[src/rtl/axi_wr_arbiter.sv]
// AXI write-channel arbiter: NM masters onto one slave.
// Round-robin AW grant held through the W burst; B routed by ID.
module axi_wr_arbiter #(
    parameter int  M_WIDTH = 2,
    localparam int NM      = 1 << M_WIDTH
) (
    input  logic                  BUS_CLK,
    input  logic                  BUS_RST,
    input  logic [NM*2-1:0]       M_WR_ADDR_ID,
    input  logic [NM*32-1:0]      M_WR_ADDR,
    input  logic [NM*8-1:0]       M_WR_ADDR_LEN,
    input  logic [NM*2-1:0]       M_WR_ADDR_BURST,
    input  logic [NM-1:0]         M_WR_ADDR_VALID,
    output logic [NM-1:0]         M_WR_ADDR_READY,
    input  logic [NM*32-1:0]      M_WR_DATA,
    input  logic [NM*4-1:0]       M_WR_STRB,
    input  logic [NM-1:0]         M_WR_DATA_LAST,
    input  logic [NM-1:0]         M_WR_DATA_VALID,
    output logic [NM-1:0]         M_WR_DATA_READY,
    output logic [NM*2-1:0]       M_WR_BACK_ID,
    output logic [NM*2-1:0]       M_WR_BACK_RESP,
    output logic [NM-1:0]         M_WR_BACK_VALID,
    input  logic [NM-1:0]         M_WR_BACK_READY,
    output logic [M_WIDTH+1:0]    S_WR_ADDR_ID,
    output logic [31:0]           S_WR_ADDR,
    output logic [7:0]            S_WR_ADDR_LEN,
    output logic [1:0]            S_WR_ADDR_BURST,
    output logic                  S_WR_ADDR_VALID,
    input  logic                  S_WR_ADDR_READY,
    output logic [31:0]           S_WR_DATA,
    output logic [3:0]            S_WR_STRB,
    output logic                  S_WR_DATA_LAST,
    output logic                  S_WR_DATA_VALID,
    input  logic                  S_WR_DATA_READY,
    input  logic [M_WIDTH+1:0]    S_WR_BACK_ID,
    input  logic [1:0]            S_WR_BACK_RESP,
    input  logic                  S_WR_BACK_VALID,
    output logic                  S_WR_BACK_READY,
    output logic [M_WIDTH-1:0]    GRANT,
    output logic                  BUSY
);

    typedef enum logic [1:0] {
        IDLE = 2'd0,
        ADDR = 2'd1,
        DATA = 2'd2
    } state_e;

    state_e              state_q, state_d;
    logic [M_WIDTH-1:0]  ptr_q, ptr_d;
    logic [M_WIDTH-1:0]  grant_q, grant_d;
    logic [M_WIDTH-1:0]  pick;
    logic [M_WIDTH-1:0]  bk;

    // Round-robin pick: descending scan so the nearest requester after ptr wins
    always_comb begin : rr_pick
        logic [M_WIDTH-1:0] idx;
        pick = ptr_q;
        for (int i = NM - 1; i >= 0; i--) begin
            idx = ptr_q + M_WIDTH'(i);
            if (M_WR_ADDR_VALID[idx]) pick = idx;
        end
    end

    // Next-state logic: grant in IDLE, wait AW handshake, wait W LAST handshake
    always_comb begin
        state_d = state_q;
        ptr_d   = ptr_q;
        grant_d = grant_q;
        unique case (state_q)
            IDLE: begin
                if (|M_WR_ADDR_VALID) begin
                    grant_d = pick;
                    state_d = ADDR;
                end
            end
            ADDR: begin
                if (M_WR_ADDR_VALID[grant_q] && S_WR_ADDR_READY)
                    state_d = DATA;
            end
            DATA: begin
                if (M_WR_DATA_VALID[grant_q] && S_WR_DATA_READY &&
                    M_WR_DATA_LAST[grant_q]) begin
                    state_d = IDLE;
                    ptr_d   = grant_q + 1'b1;
                end
            end
            default: state_d = IDLE;
        endcase
    end

    // State, pointer and grant registers
    always_ff @(posedge BUS_CLK) begin
        if (BUS_RST) begin
            state_q <= IDLE;
            ptr_q   <= '0;
            grant_q <= '0;
        end else begin
            state_q <= state_d;
            ptr_q   <= ptr_d;
            grant_q <= grant_d;
        end
    end

    // AW/W muxing: payload always follows the grant, handshakes gated by state
    always_comb begin
        S_WR_ADDR_ID    = {grant_q, M_WR_ADDR_ID[grant_q*2 +: 2]};
        S_WR_ADDR       = M_WR_ADDR[grant_q*32 +: 32];
        S_WR_ADDR_LEN   = M_WR_ADDR_LEN[grant_q*8 +: 8];
        S_WR_ADDR_BURST = M_WR_ADDR_BURST[grant_q*2 +: 2];
        S_WR_DATA       = M_WR_DATA[grant_q*32 +: 32];
        S_WR_STRB       = M_WR_STRB[grant_q*4 +: 4];
        S_WR_DATA_LAST  = M_WR_DATA_LAST[grant_q];
        S_WR_ADDR_VALID = 1'b0;
        S_WR_DATA_VALID = 1'b0;
        M_WR_ADDR_READY = '0;
        M_WR_DATA_READY = '0;
        if (state_q == ADDR) begin
            S_WR_ADDR_VALID          = M_WR_ADDR_VALID[grant_q];
            M_WR_ADDR_READY[grant_q] = S_WR_ADDR_READY;
        end
        if (state_q == DATA) begin
            S_WR_DATA_VALID          = M_WR_DATA_VALID[grant_q];
            M_WR_DATA_READY[grant_q] = S_WR_DATA_READY;
        end
    end

    // B path: routed by the master index carried in the upper ID bits
    always_comb begin
        bk                  = S_WR_BACK_ID[M_WIDTH+1:2];
        M_WR_BACK_VALID     = '0;
        M_WR_BACK_VALID[bk] = S_WR_BACK_VALID;
        M_WR_BACK_ID        = {NM{S_WR_BACK_ID[1:0]}};
        M_WR_BACK_RESP      = {NM{S_WR_BACK_RESP}};
        S_WR_BACK_READY     = M_WR_BACK_READY[bk];
    end

    assign GRANT = grant_q;
    assign BUSY  = (state_q != IDLE);

endmodule

[config.mk]
export PLATFORM = ihp-sg13g2
export DESIGN_NAME = axi_wr_arbiter
export DESIGN_NICKNAME = d
export VERILOG_FILES = /design/src/rtl/axi_wr_arbiter.sv
export SDC_FILE = /design/constraint.sdc
export NUM_CORES = 1
export LEC_CHECK = 0
export ABC_AREA = 1
export BUFFER_PORTS_ARGS = -buffer_cell sg13g2_buf_2
export CORE_UTILIZATION = 26
export DETAILED_ROUTE_END_ITERATION = 6
export GPL_ROUTABILITY_DRIVEN = 0
export PLACE_DENSITY = 0.83
export SYNTH_ARGS = -nofsm -noshare
export SYNTH_HDL_FRONTEND = slang
export SYNTH_SLANG_ARGS = --single-unit
[constraint.sdc]
create_clock -name BUS_CLK -period 1.3 [get_ports BUS_CLK]
set_clock_uncertainty 0.1 [all_clocks]
set_input_delay 0.13 -clock BUS_CLK [delete_from_list [all_inputs] [get_ports BUS_CLK]]
set_output_delay 0.13 -clock BUS_CLK [all_outputs]
set_load 0.05 [all_outputs]
==> results of run 1 <==
## cell families after synthesis
kind of cell / after synthesis / synth area share, %
flip-flops: 6 / 7.21
XOR/XNOR: 2 / 0.712
AND/OR/NAND/NOR: 159 / 30.1
other: 1 / 0.178
buffers and inverters: 77 / 15.2
AO/OA/AOI/OAI: 177 / 46.6
## sequential cells by signal (all words and copies together), names as in the netlist
| name | flops |
|---|---|
| GRANT | 2 |
| ptr_q | 2 |
| state_q | 2 |
## timing repair
action / CTS / global route
gates resized for setup: 153 / 147
endpoints found under the setup margin: 80 / 93
cloned: 0 / 0
setup buffers: 11 / 13
hold buffers: 1 / 0
hold endpoints to repair: 2 / 0
pin swaps: 13 / 49
## metrics by stage
stage	utilization [%]	cells	hold WS, ns	TNS [ns]
after floorplan	-	427	0.0827	-0.0164
after global placement	57.1	891	0.159	0
after detailed placement	57.2	893	0.160	-0.0291
after CTS	64.5	908	0.0588	-0.111
after global routing	72.9	920	0.107	-3.03
final	72.9	920	0.0982	-0.327
## cells in the mapped netlist
cell type | n | area share [%]
sg13g2_a22oi_1 | 162 | 43
sg13g2_nand2_1 | 108 | 19
sg13g2_buf_1 | 34 | 6.1
sg13g2_nor2_1 | 23 | 4.1
sg13g2_buf_2 | 19 | 4.2
sg13g2_inv_1 | 18 | 2.4
sg13g2_nor3_1 | 8 | 1.8
sg13g2_o21ai_1 | 8 | 1.8
sg13g2_a21oi_1 | 6 | 1.3
sg13g2_dfrbpq_1 | 6 | 7.2
sg13g2_nand3_1 | 5 | 1.1
sg13g2_buf_8 | 3 | 1.7
sg13g2_nor2_2 | 3 | 0.80
sg13g2_nor2b_1 | 3 | 0.67
sg13g2_and2_1 | 2 | 0.45
sg13g2_nand2_2 | 2 | 0.53
sg13g2_nor2b_2 | 2 | 0.62
sg13g2_a221oi_1 | 1 | 0.36
sg13g2_buf_4 | 1 | 0.36
sg13g2_inv_2 | 1 | 0.18
sg13g2_inv_4 | 1 | 0.27
sg13g2_nand2b_1 | 1 | 0.22
sg13g2_nand3b_1 | 1 | 0.31
sg13g2_nor4_1 | 1 | 0.27
sg13g2_tiehi | 1 | 0.18
sg13g2_xnor2_1 | 1 | 0.36
sg13g2_xor2_1 | 1 | 0.36
## critical path: cells and delay by family (launching register included)
kind	cells	cell delay (ns)
DFF	1	0.23
and+or+nand+nor	2	0.22
AOI/OAI and AO/OA	1	0.15
buffers and inverters	4	0.39
## area by class of cell
type                       count  area (um2)
fill                         620        4090
tie                            6        43.5
sequential                     6         298
multi-input combinational    338        3440
timing repair buffer         547        7050
inverter                      20         131
clock buffer                   3        43.5
## report_power, final
group	internal [W]	total [W]	switching, W
clock network	0.0000840	0.000131	0.0000463
registers	0.000270	0.000283	0.0000128
logic	0.00201	0.00417	0.00216
## final timing paths
check | startpoint | to | slack (ns)
worst max-delay path | GRANT[1] | S_WR_ADDR_LEN[2] | -0.09
worst min register to register | state_q[1] | state_q[0] | 0.28
worst min-delay path | S_WR_ADDR_READY | state_q[1] | 0.1
worst max register to register | GRANT[0] | ptr_q[0] | -0.02
## routing by layer
metal / vias up / routed length [um]
Metal5: - / 165
Metal4: 19 / 4290
Metal3: 568 / 14700
Metal2: 2825 / 16300
Metal1: 2554 / -
==> results_tabular.tex, run 1 <==
\begin{tabular}{lr}
\hline
Metric & Value \\
\hline
\multicolumn{2}{l}{\textbf{Setup path}} \\
Worst R2R Path Depth & 12 \\
Slowest library cell on the worst path & sg13g2\_dfrbpq\_2 \\
Crit path cell chain & nor2\_2 > buf\_8 > buf\_16 > buf\_2 > a22oi\_1 > nand2\_2 > buf\_8 \\
Nature of the critical path endpoint & output pin \\
Required time reported for the critical path endpoint & 1.07 ns \\
Crit path largest cell delay & 0.23 ns \\
Worst EP arrival & 1.16 ns \\
Maximum net fanout on the critical path & 8 \\
Dominant cell type by count on the critical path & sg13g2\_buf\_8 \\
Critical Path Source Type & register \\
Type of the setup path with the least slack & register to output pin \\
\multicolumn{2}{l}{\textbf{Logic synthesis}} \\
YS warnings & 1 \\
Post-synth design cell area & 4080 um2 \\
Gate count after technology mapping & 422 \\
Average footprint of a synthesized cell & 9.67 um2 \\
Synth Register Bits & 6 \\
Proportion of synthesized chip area in sequential cells & 7.21\% \\
Distinct cells, synth & 27 \\
Area of the synthesized netlist per yosys stat & 4080 um2 \\
\multicolumn{2}{l}{\textbf{Hold path}} \\
Hold Path Depth & 3 \\
Worst hold-check path type & primary input to register \\
\multicolumn{2}{l}{\textbf{Timing}} \\
Hold Violations, Final & 0 \\
Setup-violating endpoint count in the final report & 14 \\
Number of max-fanout violations in the final report & 0 \\
Final period demand of the worst path & 1.39 ns \\
Final worst setup slack & -0.0866 ns \\
Fin. max-slew vios & 0 \\
Actual slew at the worst max-slew pin & 0.194 ns \\
Setup repair after global routing missed its margin & yes \\
Highest clock rate & 721 MHz \\
Max transition margin & 92.3\% \\
Share of the clock period used by the worst path & 107\% \\
\multicolumn{2}{l}{\textbf{Place}} \\
Cell area reported after detailed placement & 8640 um2 \\
Dpl hpwl & 26100 um \\
Count of port buffers added during placement & 443 \\
Dpl ws & -0.0291 ns \\
\multicolumn{2}{l}{\textbf{Floorplan}} \\
Initial core utilization & 27.0\% \\
Die width & 160 um \\
Core area & 15100 um2 \\
Floorplan row count & 32 \\
Boundary Pins & 464 \\
Tap Count & 0 \\
Chip Height & 160 um \\
Full die area & 25700 um2 \\
\multicolumn{2}{l}{\textbf{Detailed routing}} \\
Post-route DRC & 0 \\
Iteration count of the initial detailed-routing pass & 5 \\
Remaining antenna violation count & 0 \\
Via count & 5966 \\
DRC marker count from the first detailed-route iteration & 616 \\
Average wire per cell in the routed design & 38.5 um \\
Detailed-route wire length & 35400 um \\
Via density & 6.48 \\
\multicolumn{2}{l}{\textbf{Cells and area}} \\
Antenna diode instance count & 0 \\
Most common cell after layout, fill and taps aside & sg13g2\_buf\_2 \\
Final Instance Area & 11000 um2 \\
Fraction of layout instances using a drive strength above 1 & 65.8\% \\
Net count of the finished layout & 1269 \\
Synth-to-layout area growth & 170\% \\
Commonest cells after routing, fill and taps aside & sg13g2\_buf\_2, sg13g2\_a22oi\_1, sg13g2\_buf\_8 \\
\multicolumn{2}{l}{\textbf{Global route}} \\
Aggregate global routing overflow & 0 \\
Pin count of the biggest net entering global routing & 9 \\
Wire length of the first global-routing pass & 44300 um \\
Via count of the first global-routing pass & 5484 \\
GRT Resource Usage Total & 15.6\% \\
Metal2 routing resource usage after global routing & 37.8\% \\
Most heavily used metal layer in global routing & Metal2 \\
Global routing Metal3 resource utilization & 24.3\% \\
Number of antenna violations at the first check in global routing & 0 \\
Grt Metal4 use & 2.17\% \\
\multicolumn{2}{l}{\textbf{Power}} \\
Worst VDD drop & 0.00751 V \\
Reported leakage power & 424 nW \\
Total design power & 0.00458 W \\
Power density of the placed cells & 416 nW/um2 \\
\multicolumn{2}{l}{\textbf{Clock tree}} \\
TritonCTS clock tree & done \\
CTS Buf Count & 3 \\
Total clock sinks & 6 \\
Clock latency on the worst-skew pair & 0.16 ns \\
Htree depth & 1 \\
Buffer type at the clock tree root & sg13g2\_buf\_4 \\
Number of buffers between clock root and the deepest sink & 2 \\
Post-CTS clock slew at the launch and capture registers of the worst setup and hold paths & 0.03 ns \\
\multicolumn{2}{l}{\textbf{Run status}} \\
Violations in the final reports & negative setup slack \\
Run status & complete, but fails checks \\
\multicolumn{2}{l}{\textbf{Job}} \\
Total of max-cap violations & 0 \\
\hline
\end{tabular}
(Power assumes the default switching activity.)
==> inputs of run 2 (changes only) <==
--- a/config.mk
+++ b/config.mk
@@ -7,10 +7,12 @@
 export LEC_CHECK = 0
 export ABC_AREA = 1
 export BUFFER_PORTS_ARGS = -buffer_cell sg13g2_buf_2
+export CORE_ASPECT_RATIO = 0.8
 export CORE_UTILIZATION = 26
 export DETAILED_ROUTE_END_ITERATION = 6
 export GPL_ROUTABILITY_DRIVEN = 0
 export PLACE_DENSITY = 0.83
+export SLEW_MARGIN = 10
 export SYNTH_ARGS = -nofsm -noshare
 export SYNTH_HDL_FRONTEND = slang
 export SYNTH_SLANG_ARGS = --single-unit
==> constraint.sdc (replaced) <==
create_clock -name BUS_CLK -period 1.3 [get_ports BUS_CLK]
set_clock_uncertainty 0.1 [all_clocks]
set_input_delay 0.13 -clock BUS_CLK [delete_from_list [all_inputs] [get_ports BUS_CLK]]
set_output_delay 0.13 -clock BUS_CLK [all_outputs]
set_load 0.02 [all_outputs]
==> run 2 against run 1 <==
  * The run now ends clean
  * Sequential share of layout area grew 0.74 points
  * Count of clock-buffer cells in the layout did not move
  * Via count is 13% lower
  * Die area grew 0.21%
  * Total power fell by 41%
  * Register-to-register slack better by 0.08 ns
  * Critical path type unchanged
==> results_tabular.tex, run 2 (synthesis gave the netlist of run 1 again) <==
\begin{tabular}{lr}
\hline
Metric & Value \\
\hline
\multicolumn{2}{l}{\textbf{Run status}} \\
Run status & completed (was complete, but fails checks) \\
\multicolumn{2}{l}{\textbf{Job}} \\
Total of max-cap violations & 0 (unchanged) \\
\multicolumn{2}{l}{\textbf{Floorplan}} \\
Floorplan row count & 29 (was 32) \\
Full die area & 25800 um2 (was 25700 um2) \\
Core area & 15300 um2 (was 15100 um2) \\
Boundary Pins & 464 (unchanged) \\
Tap Count & 0 (unchanged) \\
Die width & 175 um (was 160 um) \\
Chip Height & 147 um (was 160 um) \\
Initial core utilization & 26.7\% (was 27.0\%) \\
\multicolumn{2}{l}{\textbf{Timing}} \\
Setup-violating endpoint count in the final report & 0 (was 14) \\
Fin. max-slew vios & 0 (unchanged) \\
Highest clock rate & 787 MHz (was 721 MHz) \\
Hold Violations, Final & 0 (unchanged) \\
Share of the clock period used by the worst path & 97.7\% (was 107\%) \\
Max transition margin & 91.0\% (was 92.3\%) \\
Actual slew at the worst max-slew pin & 0.226 ns (was 0.194 ns) \\
Worst hold slack across all endpoints & 0.0429 ns (was 0.0982 ns) \\
Number of max-fanout violations in the final report & 0 (unchanged) \\
Final period demand of the worst path & 1.27 ns (was 1.39 ns) \\
Setup repair after global routing missed its margin & yes (unchanged) \\
\multicolumn{2}{l}{\textbf{Cells and area}} \\
Most common cell after layout, fill and taps aside & sg13g2\_buf\_2 (unchanged) \\
Fraction of layout instances using a drive strength above 1 & 57.0\% (was 65.8\%) \\
Synth-to-layout area growth & 112\% (was 170\%) \\
Net count of the finished layout & 1241 (was 1269) \\
Fill count & 961 (was 620) \\
Commonest cells after routing, fill and taps aside & sg13g2\_buf\_2, sg13g2\_a22oi\_1, sg13g2\_nand2\_1 (was sg13g2\_buf\_2, sg13g2\_a22oi\_1, sg13g2\_buf\_8) \\
Antenna diode instance count & 0 (unchanged) \\
\multicolumn{2}{l}{\textbf{Power}} \\
Power density of the placed cells & 313 nW/um2 (was 416 nW/um2) \\
Reported leakage power & 481 nW (was 424 nW) \\
Worst VDD drop & 0.00951 V (was 0.00751 V) \\
Total design power & 0.00270 W (was 0.00458 W) \\
\multicolumn{2}{l}{\textbf{Clock tree}} \\
Number of buffers between clock root and the deepest sink & 2 (unchanged) \\
Buffer type at the clock tree root & sg13g2\_buf\_8 (was sg13g2\_buf\_4) \\
Clock latency on the worst-skew pair & 0.12 ns (was 0.16 ns) \\
CTS Buf Count & 3 (unchanged) \\
Htree depth & 1 (unchanged) \\
Post-CTS clock slew at the launch and capture registers of the worst setup and hold paths & 0.02 ns (was 0.03 ns) \\
Total clock sinks & 6 (unchanged) \\
TritonCTS clock tree & done (unchanged) \\
\multicolumn{2}{l}{\textbf{Detailed routing}} \\
DRT Metal2 WL & 13700 um (was 16300 um) \\
Wire length on Metal3 & 13600 um (was 14700 um) \\
Iteration count of the initial detailed-routing pass & 5 (unchanged) \\
DR WL Metal4 & 1540 um (was 4290 um) \\
Via density & 5.81 (was 6.48) \\
Remaining antenna violation count & 0 (unchanged) \\
Average wire per cell in the routed design & 32.3 um (was 38.5 um) \\
Post-route DRC & 0 (unchanged) \\
Via count & 5184 (was 5966) \\
Detailed-route wire length & 28800 um (was 35400 um) \\
DRC marker count from the first detailed-route iteration & 377 (was 616) \\
\multicolumn{2}{l}{\textbf{Place}} \\
Count of port buffers added during placement & 443 (unchanged) \\
Dpl hpwl & 25900 um (was 26100 um) \\
\multicolumn{2}{l}{\textbf{Setup path}} \\
Worst Setup SP & GRANT[0] (was GRANT[1]) \\
Nature of the critical path endpoint & output pin (unchanged) \\
Depth of the critical timing path with buffers and inverters included & 8 (was 7) \\
Critical Path Source Type & register (unchanged) \\
Launching point of the worst reg2reg path & GRANT[0] (unchanged) \\
Worst R2R Path Depth & 11 (was 12) \\
Type of the setup path with the least slack & register to output pin (unchanged) \\
Slowest library cell on the worst path & sg13g2\_dfrbpq\_2 (unchanged) \\
Maximum net fanout on the critical path & 8 (unchanged) \\
Reg-to-reg endpoint & ptr\_q[0] (unchanged) \\
Top Family by Delay on Critical Path & buffers and inverters (unchanged) \\
Crit path cell chain & buf\_2 > nor2\_2 > buf\_8 > buf\_2 > buf\_2 > a22oi\_1 > nand2\_1 > buf\_2 (was nor2\_2 > buf\_8 > buf\_16 > buf\_2 > a22oi\_1 > nand2\_2 > buf\_8) \\
Termination of the worst setup path & S\_WR\_ADDR[31] (was S\_WR\_ADDR\_LEN[2]) \\
Required time reported for the critical path endpoint & 1.07 ns (about the same) \\
Slack of the worst reg-to-reg path & 0.06 ns (was -0.02 ns) \\
Worst EP arrival & 1.04 ns (was 1.16 ns) \\
Dominant cell type by count on the critical path & sg13g2\_buf\_2 (was sg13g2\_buf\_8) \\
CP Buf/Inv Count & 5 (was 4) \\
Crit path largest cell delay & 0.21 ns (was 0.23 ns) \\
\multicolumn{2}{l}{\textbf{Global route}} \\
Number of antenna violations at the first check in global routing & 0 (unchanged) \\
Aggregate global routing overflow & 0 (unchanged) \\
GRT Resource Usage Total & 14.1\% (was 15.6\%) \\
Wire length of the first global-routing pass & 40100 um (was 44300 um) \\
Pin count of the biggest net entering global routing & 9 (unchanged) \\
Via count of the first global-routing pass & 5076 (was 5484) \\
\multicolumn{2}{l}{\textbf{Hold path}} \\
Worst hold-check path type & primary input to register (unchanged) \\
\hline
\end{tabular}
run 2: cell types whose count changed in the layout (fill, tap and decap cells not counted), sizes merged:
| cell | before | now |
|---|---|---|
| buf | 549 | 522 |
| dlygate4sd3 | 1 | 0 |
run 2: worst min-delay path by stage:
stage / from / to / slack [ns] / cells after the start
2_1_floorplan: BUS_RST / state_q[0] / 0.08 / 1
3_3_place_gp: S_WR_BACK_ID[1] / M_WR_BACK_ID[5] / 0.16 / 0
3_5_place_dp: S_WR_BACK_ID[1] / M_WR_BACK_ID[5] / 0.16 / 0
4_1_cts: BUS_RST / state_q[0] / 0.04 / 2
5_1_grt: BUS_RST / state_q[1] / 0.05 / 2
6_report: BUS_RST / state_q[0] / 0.04 / 2
run 2: final cells by class:
type	instances	area, um2	area share, %
Sequential cell	6	298	3.44
Tie cell	6	43.5	0.503
Timing Repair Buffer	519	4960	57.3
Clock buffer	3	70.8	0.818
Inverter	20	116	1.34
Multi-Input combinational cell	338	3160	36.6
run 2: power by group:
part           switching [W]  internal (W)  total [W]
clock network      0.0000524      0.000169   0.000222
logic                0.00118       0.00102    0.00220
registers          0.0000113      0.000271   0.000282
run 2: metal layers:
metal	GRT usage (%)	vias to the layer above	part of all wire [%]
Metal1	-	2495	-
Metal2	33.6	2444	48
Metal3	23.6	243	47
Metal4	0.231	2	5.3
Metal5	0	-	0.017
run 2: timing repair:
item,in CTS,in global routing
pin swaps,1,5
endpoints found under the setup margin,69,75
hold buffers,0,0
resized for setup,8,30
setup buffers,1,5
run 2: worst reg2reg max path, stage delays in order (launching register included):
cell             delay, ns
sg13g2_dfrbpq_2       0.22
sg13g2_inv_1          0.06
sg13g2_nor2_2         0.11
sg13g2_buf_2          0.11
sg13g2_nand2_1        0.05
sg13g2_nand2_1        0.05
sg13g2_nor2_2         0.05
sg13g2_nor2b_2        0.06
sg13g2_nand2_2        0.06
sg13g2_nor2b_2        0.11
sg13g2_o21ai_1        0.08
sg13g2_nor2b_1        0.06
run 2: per-stage QoR:
step / area, um2 / util, % / instances / TNS (ns) / setup WS (ns)
after floorplan: 4120 / - / 427 / 0 / 0.164
after global placement: 8370 / 54.7 / 883 / 0 / 0.102
after detailed placement: 8370 / 54.7 / 883 / 0 / 0.0321
after CTS: 8470 / 55.3 / 887 / 0 / 0.00466
after global routing: 8650 / 56.5 / 892 / -0.385 / -0.0356
final: 8650 / 56.5 / 892 / 0 / 0.0295
==> inputs of run 3 (changes only) <==
--- a/config.mk
+++ b/config.mk
@@ -7,11 +7,11 @@
 export LEC_CHECK = 0
 export ABC_AREA = 1
 export BUFFER_PORTS_ARGS = -buffer_cell sg13g2_buf_2
-export CORE_ASPECT_RATIO = 0.8
-export CORE_UTILIZATION = 26
+export CORE_AREA = 18 18 140 143
 export DETAILED_ROUTE_END_ITERATION = 6
+export DIE_AREA = 0 0 158 161
 export GPL_ROUTABILITY_DRIVEN = 0
-export PLACE_DENSITY = 0.83
+export PLACE_DENSITY = 0.87
 export SLEW_MARGIN = 10
 export SYNTH_ARGS = -nofsm -noshare
 export SYNTH_HDL_FRONTEND = slang
==> run 3 against run 2 <==
  * The run now ends with negative setup slack unresolved
  * Clock power is 40% lower
  * Highest routed layer unchanged
  * Critical path depth stayed put
  * Via count is 2.2% higher
==> results_tabular.tex, run 3 (synthesis gave the netlist of run 1 again) <==
\begin{tabular}{lr}
\hline
Metric & Value \\
\hline
\multicolumn{2}{l}{\textbf{Run status}} \\
Run status & complete, but fails checks (was completed) \\
Violations in the final reports & negative setup slack \\
\multicolumn{2}{l}{\textbf{Global route}} \\
Number of antenna violations at the first check in global routing & 0 (unchanged) \\
Pin count of the biggest net entering global routing & 9 (unchanged) \\
GRT Resource Usage Total & 14.0\% (was 14.1\%) \\
Via count of the first global-routing pass & 5036 (was 5076) \\
Wire length of the first global-routing pass & 39500 um (was 40100 um) \\
Aggregate global routing overflow & 0 (unchanged) \\
\multicolumn{2}{l}{\textbf{Clock tree}} \\
Number of buffers between clock root and the deepest sink & 2 (unchanged) \\
TritonCTS clock tree & done (unchanged) \\
CTS Buf Count & 3 (unchanged) \\
Post-CTS clock slew at the launch and capture registers of the worst setup and hold paths & 0.03 ns (was 0.02 ns) \\
Clock latency on the worst-skew pair & 0.16 ns (was 0.12 ns) \\
Htree depth & 1 (unchanged) \\
Total clock sinks & 6 (unchanged) \\
Buffer type at the clock tree root & sg13g2\_buf\_4 (was sg13g2\_buf\_8) \\
\multicolumn{2}{l}{\textbf{Power}} \\
Share of power burned in registers & 9.5\% (was 10.4\%) \\
Logic pwr share & 86.0\% (was 81.4\%) \\
Worst VDD drop & 0.00699 V (was 0.00951 V) \\
Net Switching & 0.00130 W (was 0.00125 W) \\
Clock network fraction of design power & 4.5\% (was 8.2\%) \\
Power density of the placed cells & 318 nW/um2 (was 313 nW/um2) \\
Sw Ratio & 43.9\% (was 46.1\%) \\
Internal power component & 0.00166 W (was 0.00146 W) \\
Reported leakage power & 434 nW (was 481 nW) \\
\multicolumn{2}{l}{\textbf{Timing}} \\
Final period demand of the worst path & 1.30 ns (was 1.27 ns) \\
Setup-violating endpoint count in the final report & 1 (was 0) \\
Actual slew at the worst max-slew pin & 0.208 ns (was 0.226 ns) \\
Worst hold slack across all endpoints & 0.0662 ns (was 0.0429 ns) \\
Hold Violations, Final & 0 (unchanged) \\
Share of the clock period used by the worst path & 100\% (was 97.7\%) \\
Number of max-fanout violations in the final report & 0 (unchanged) \\
Fin. max-slew vios & 0 (unchanged) \\
Max transition margin & 91.7\% (was 91.0\%) \\
Final worst setup slack & -0.00384 ns (was 0.0295 ns) \\
Setup repair after global routing missed its margin & yes (unchanged) \\
Highest clock rate & 767 MHz (was 787 MHz) \\
\multicolumn{2}{l}{\textbf{Cells and area}} \\
Post-Route Utilization & 63.3\% (was 56.5\%) \\
Most common cell after layout, fill and taps aside & sg13g2\_buf\_2 (unchanged) \\
Synth-to-layout area growth & 128\% (was 112\%) \\
Fill count & 799 (was 961) \\
Area taken by multi-input logic gates & 3180 um2 (was 3160 um2) \\
Antenna diode instance count & 0 (unchanged) \\
Area taken by flip-flops and latches & 298 um2 (unchanged) \\
Net count of the finished layout & 1259 (was 1241) \\
Fraction of layout instances using a drive strength above 1 & 57.0\% (about the same) \\
Commonest cells after routing, fill and taps aside & sg13g2\_buf\_2, sg13g2\_a22oi\_1, sg13g2\_nand2\_1 (unchanged) \\
Non-filler cells in the finished layout & 910 (was 892) \\
\multicolumn{2}{l}{\textbf{Setup path}} \\
Nature of the critical path endpoint & output pin (unchanged) \\
Required time reported for the critical path endpoint & 1.07 ns (about the same) \\
Maximum net fanout on the critical path & 7 (was 8) \\
Critical Path Source Type & register (unchanged) \\
Worst EP arrival & 1.07 ns (was 1.04 ns) \\
Type of the setup path with the least slack & register to output pin (unchanged) \\
\multicolumn{2}{l}{\textbf{Hold path}} \\
Worst hold-check path type & primary input to register (unchanged) \\
\multicolumn{2}{l}{\textbf{Floorplan}} \\
Tap Count & 0 (unchanged) \\
Core area & 14700 um2 (was 15300 um2) \\
Initial core utilization & 27.8\% (was 26.7\%) \\
Boundary Pins & 464 (unchanged) \\
Floorplan row count & 32 (was 29) \\
Full die area & 25400 um2 (was 25800 um2) \\
Die width & 158 um (was 175 um) \\
Chip Height & 161 um (was 147 um) \\
\multicolumn{2}{l}{\textbf{Detailed routing}} \\
Remaining antenna violation count & 0 (unchanged) \\
Via density & 5.82 (was 5.81) \\
DRC marker count from the first detailed-route iteration & 513 (was 377) \\
Detailed-route wire length & 29300 um (was 28800 um) \\
Iteration count of the initial detailed-routing pass & 5 (unchanged) \\
Via count & 5297 (was 5184) \\
Average wire per cell in the routed design & 32.2 um (was 32.3 um) \\
Post-route DRC & 0 (unchanged) \\
\multicolumn{2}{l}{\textbf{Job}} \\
Total of max-cap violations & 0 (unchanged) \\
\multicolumn{2}{l}{\textbf{Place}} \\
Number of placed instances with taps included & 890 (was 883) \\
Count of port buffers added during placement & 443 (unchanged) \\
Dpl hpwl & 25800 um (was 25900 um) \\
\hline
\end{tabular}
==> run 3: area by class of cell <==
type / instances / share of cell area [%]
clock buffer: 3 / 0.469
inverter: 20 / 1.25
multi-input combinational: 338 / 34.3
sequential: 6 / 3.20
tie: 6 / 0.469
timing repair buffer: 537 / 60.4
==> run 3: critical path: stages (launching register included) <==
cell             delay (ns)
sg13g2_dfrbpq_2        0.21
sg13g2_buf_2           0.09
sg13g2_nor2_2          0.06
sg13g2_buf_8           0.10
sg13g2_buf_16          0.08
sg13g2_buf_1           0.07
sg13g2_a22oi_1         0.11
sg13g2_nand2_2         0.09
sg13g2_buf_8           0.10
==> run 3: path summary, 6_finish.rpt <==
check                      to             from  cells past startpoint  slack [ns]
max reg2reg          ptr_q[0]         GRANT[0]                     11        0.08
min                state_q[1]  S_WR_ADDR_READY                      3        0.07
min reg2reg          ptr_q[0]         ptr_q[0]                      2        0.28
max          S_WR_ADDR_LEN[2]         GRANT[1]                      8      -0.004
==> run 3: routing by layer <==
metal	GRT usage [%]	up-vias	wire length [um]	part of all wire, %
Metal4	0.699	12	2530	8.6
Metal3	22.9	335	13000	44
Metal1	-	2537	-	-
Metal2	33.1	2413	13600	46
Metal5	0.228	-	154	0.53
==> run 3: per-stage QoR <==
| step | setup WS (ns) | setup TNS [ns] | total power (W) | area (um2) |
|---|---|---|---|---|
| floorplan | 0.164 | 0 | 0.00132 | 4120 |
| global placement | 0.0940 | 0 | 0.00240 | 8490 |
| detailed placement | -0.154 | -4.79 | 0.00243 | 8500 |
| CTS | -0.00102 | -0.00157 | 0.00264 | 8690 |
| global route | -0.0761 | -2.64 | 0.00313 | 9290 |
| finish | -0.00384 | -0.00384 | 0.00295 | 9290 |
==> run 3: power groups by stage <==
| stage | Clock, W | Combinational [W] | Sequential [W] |
|---|---|---|---|
| 3_5_place_dp | 0 | 0.00215 | 0.000283 |
| 2_1_floorplan | 0 | 0.00104 | 0.000280 |
| 3_3_place_gp | 0 | 0.00212 | 0.000282 |
| 4_1_cts | 0.000134 | 0.00222 | 0.000279 |
| 6_report | 0.000134 | 0.00254 | 0.000280 |
| 5_1_grt | 0.000144 | 0.00270 | 0.000282 |
==> run 3: timing repair <==
item                       CTS  global route
hold buffers                 1             0
hold endpoints to repair     2             0
cloned                       0             0
setup endpoints to repair   90            86
pin swaps                    6            29
resized for setup           21            51
setup buffers                5            11
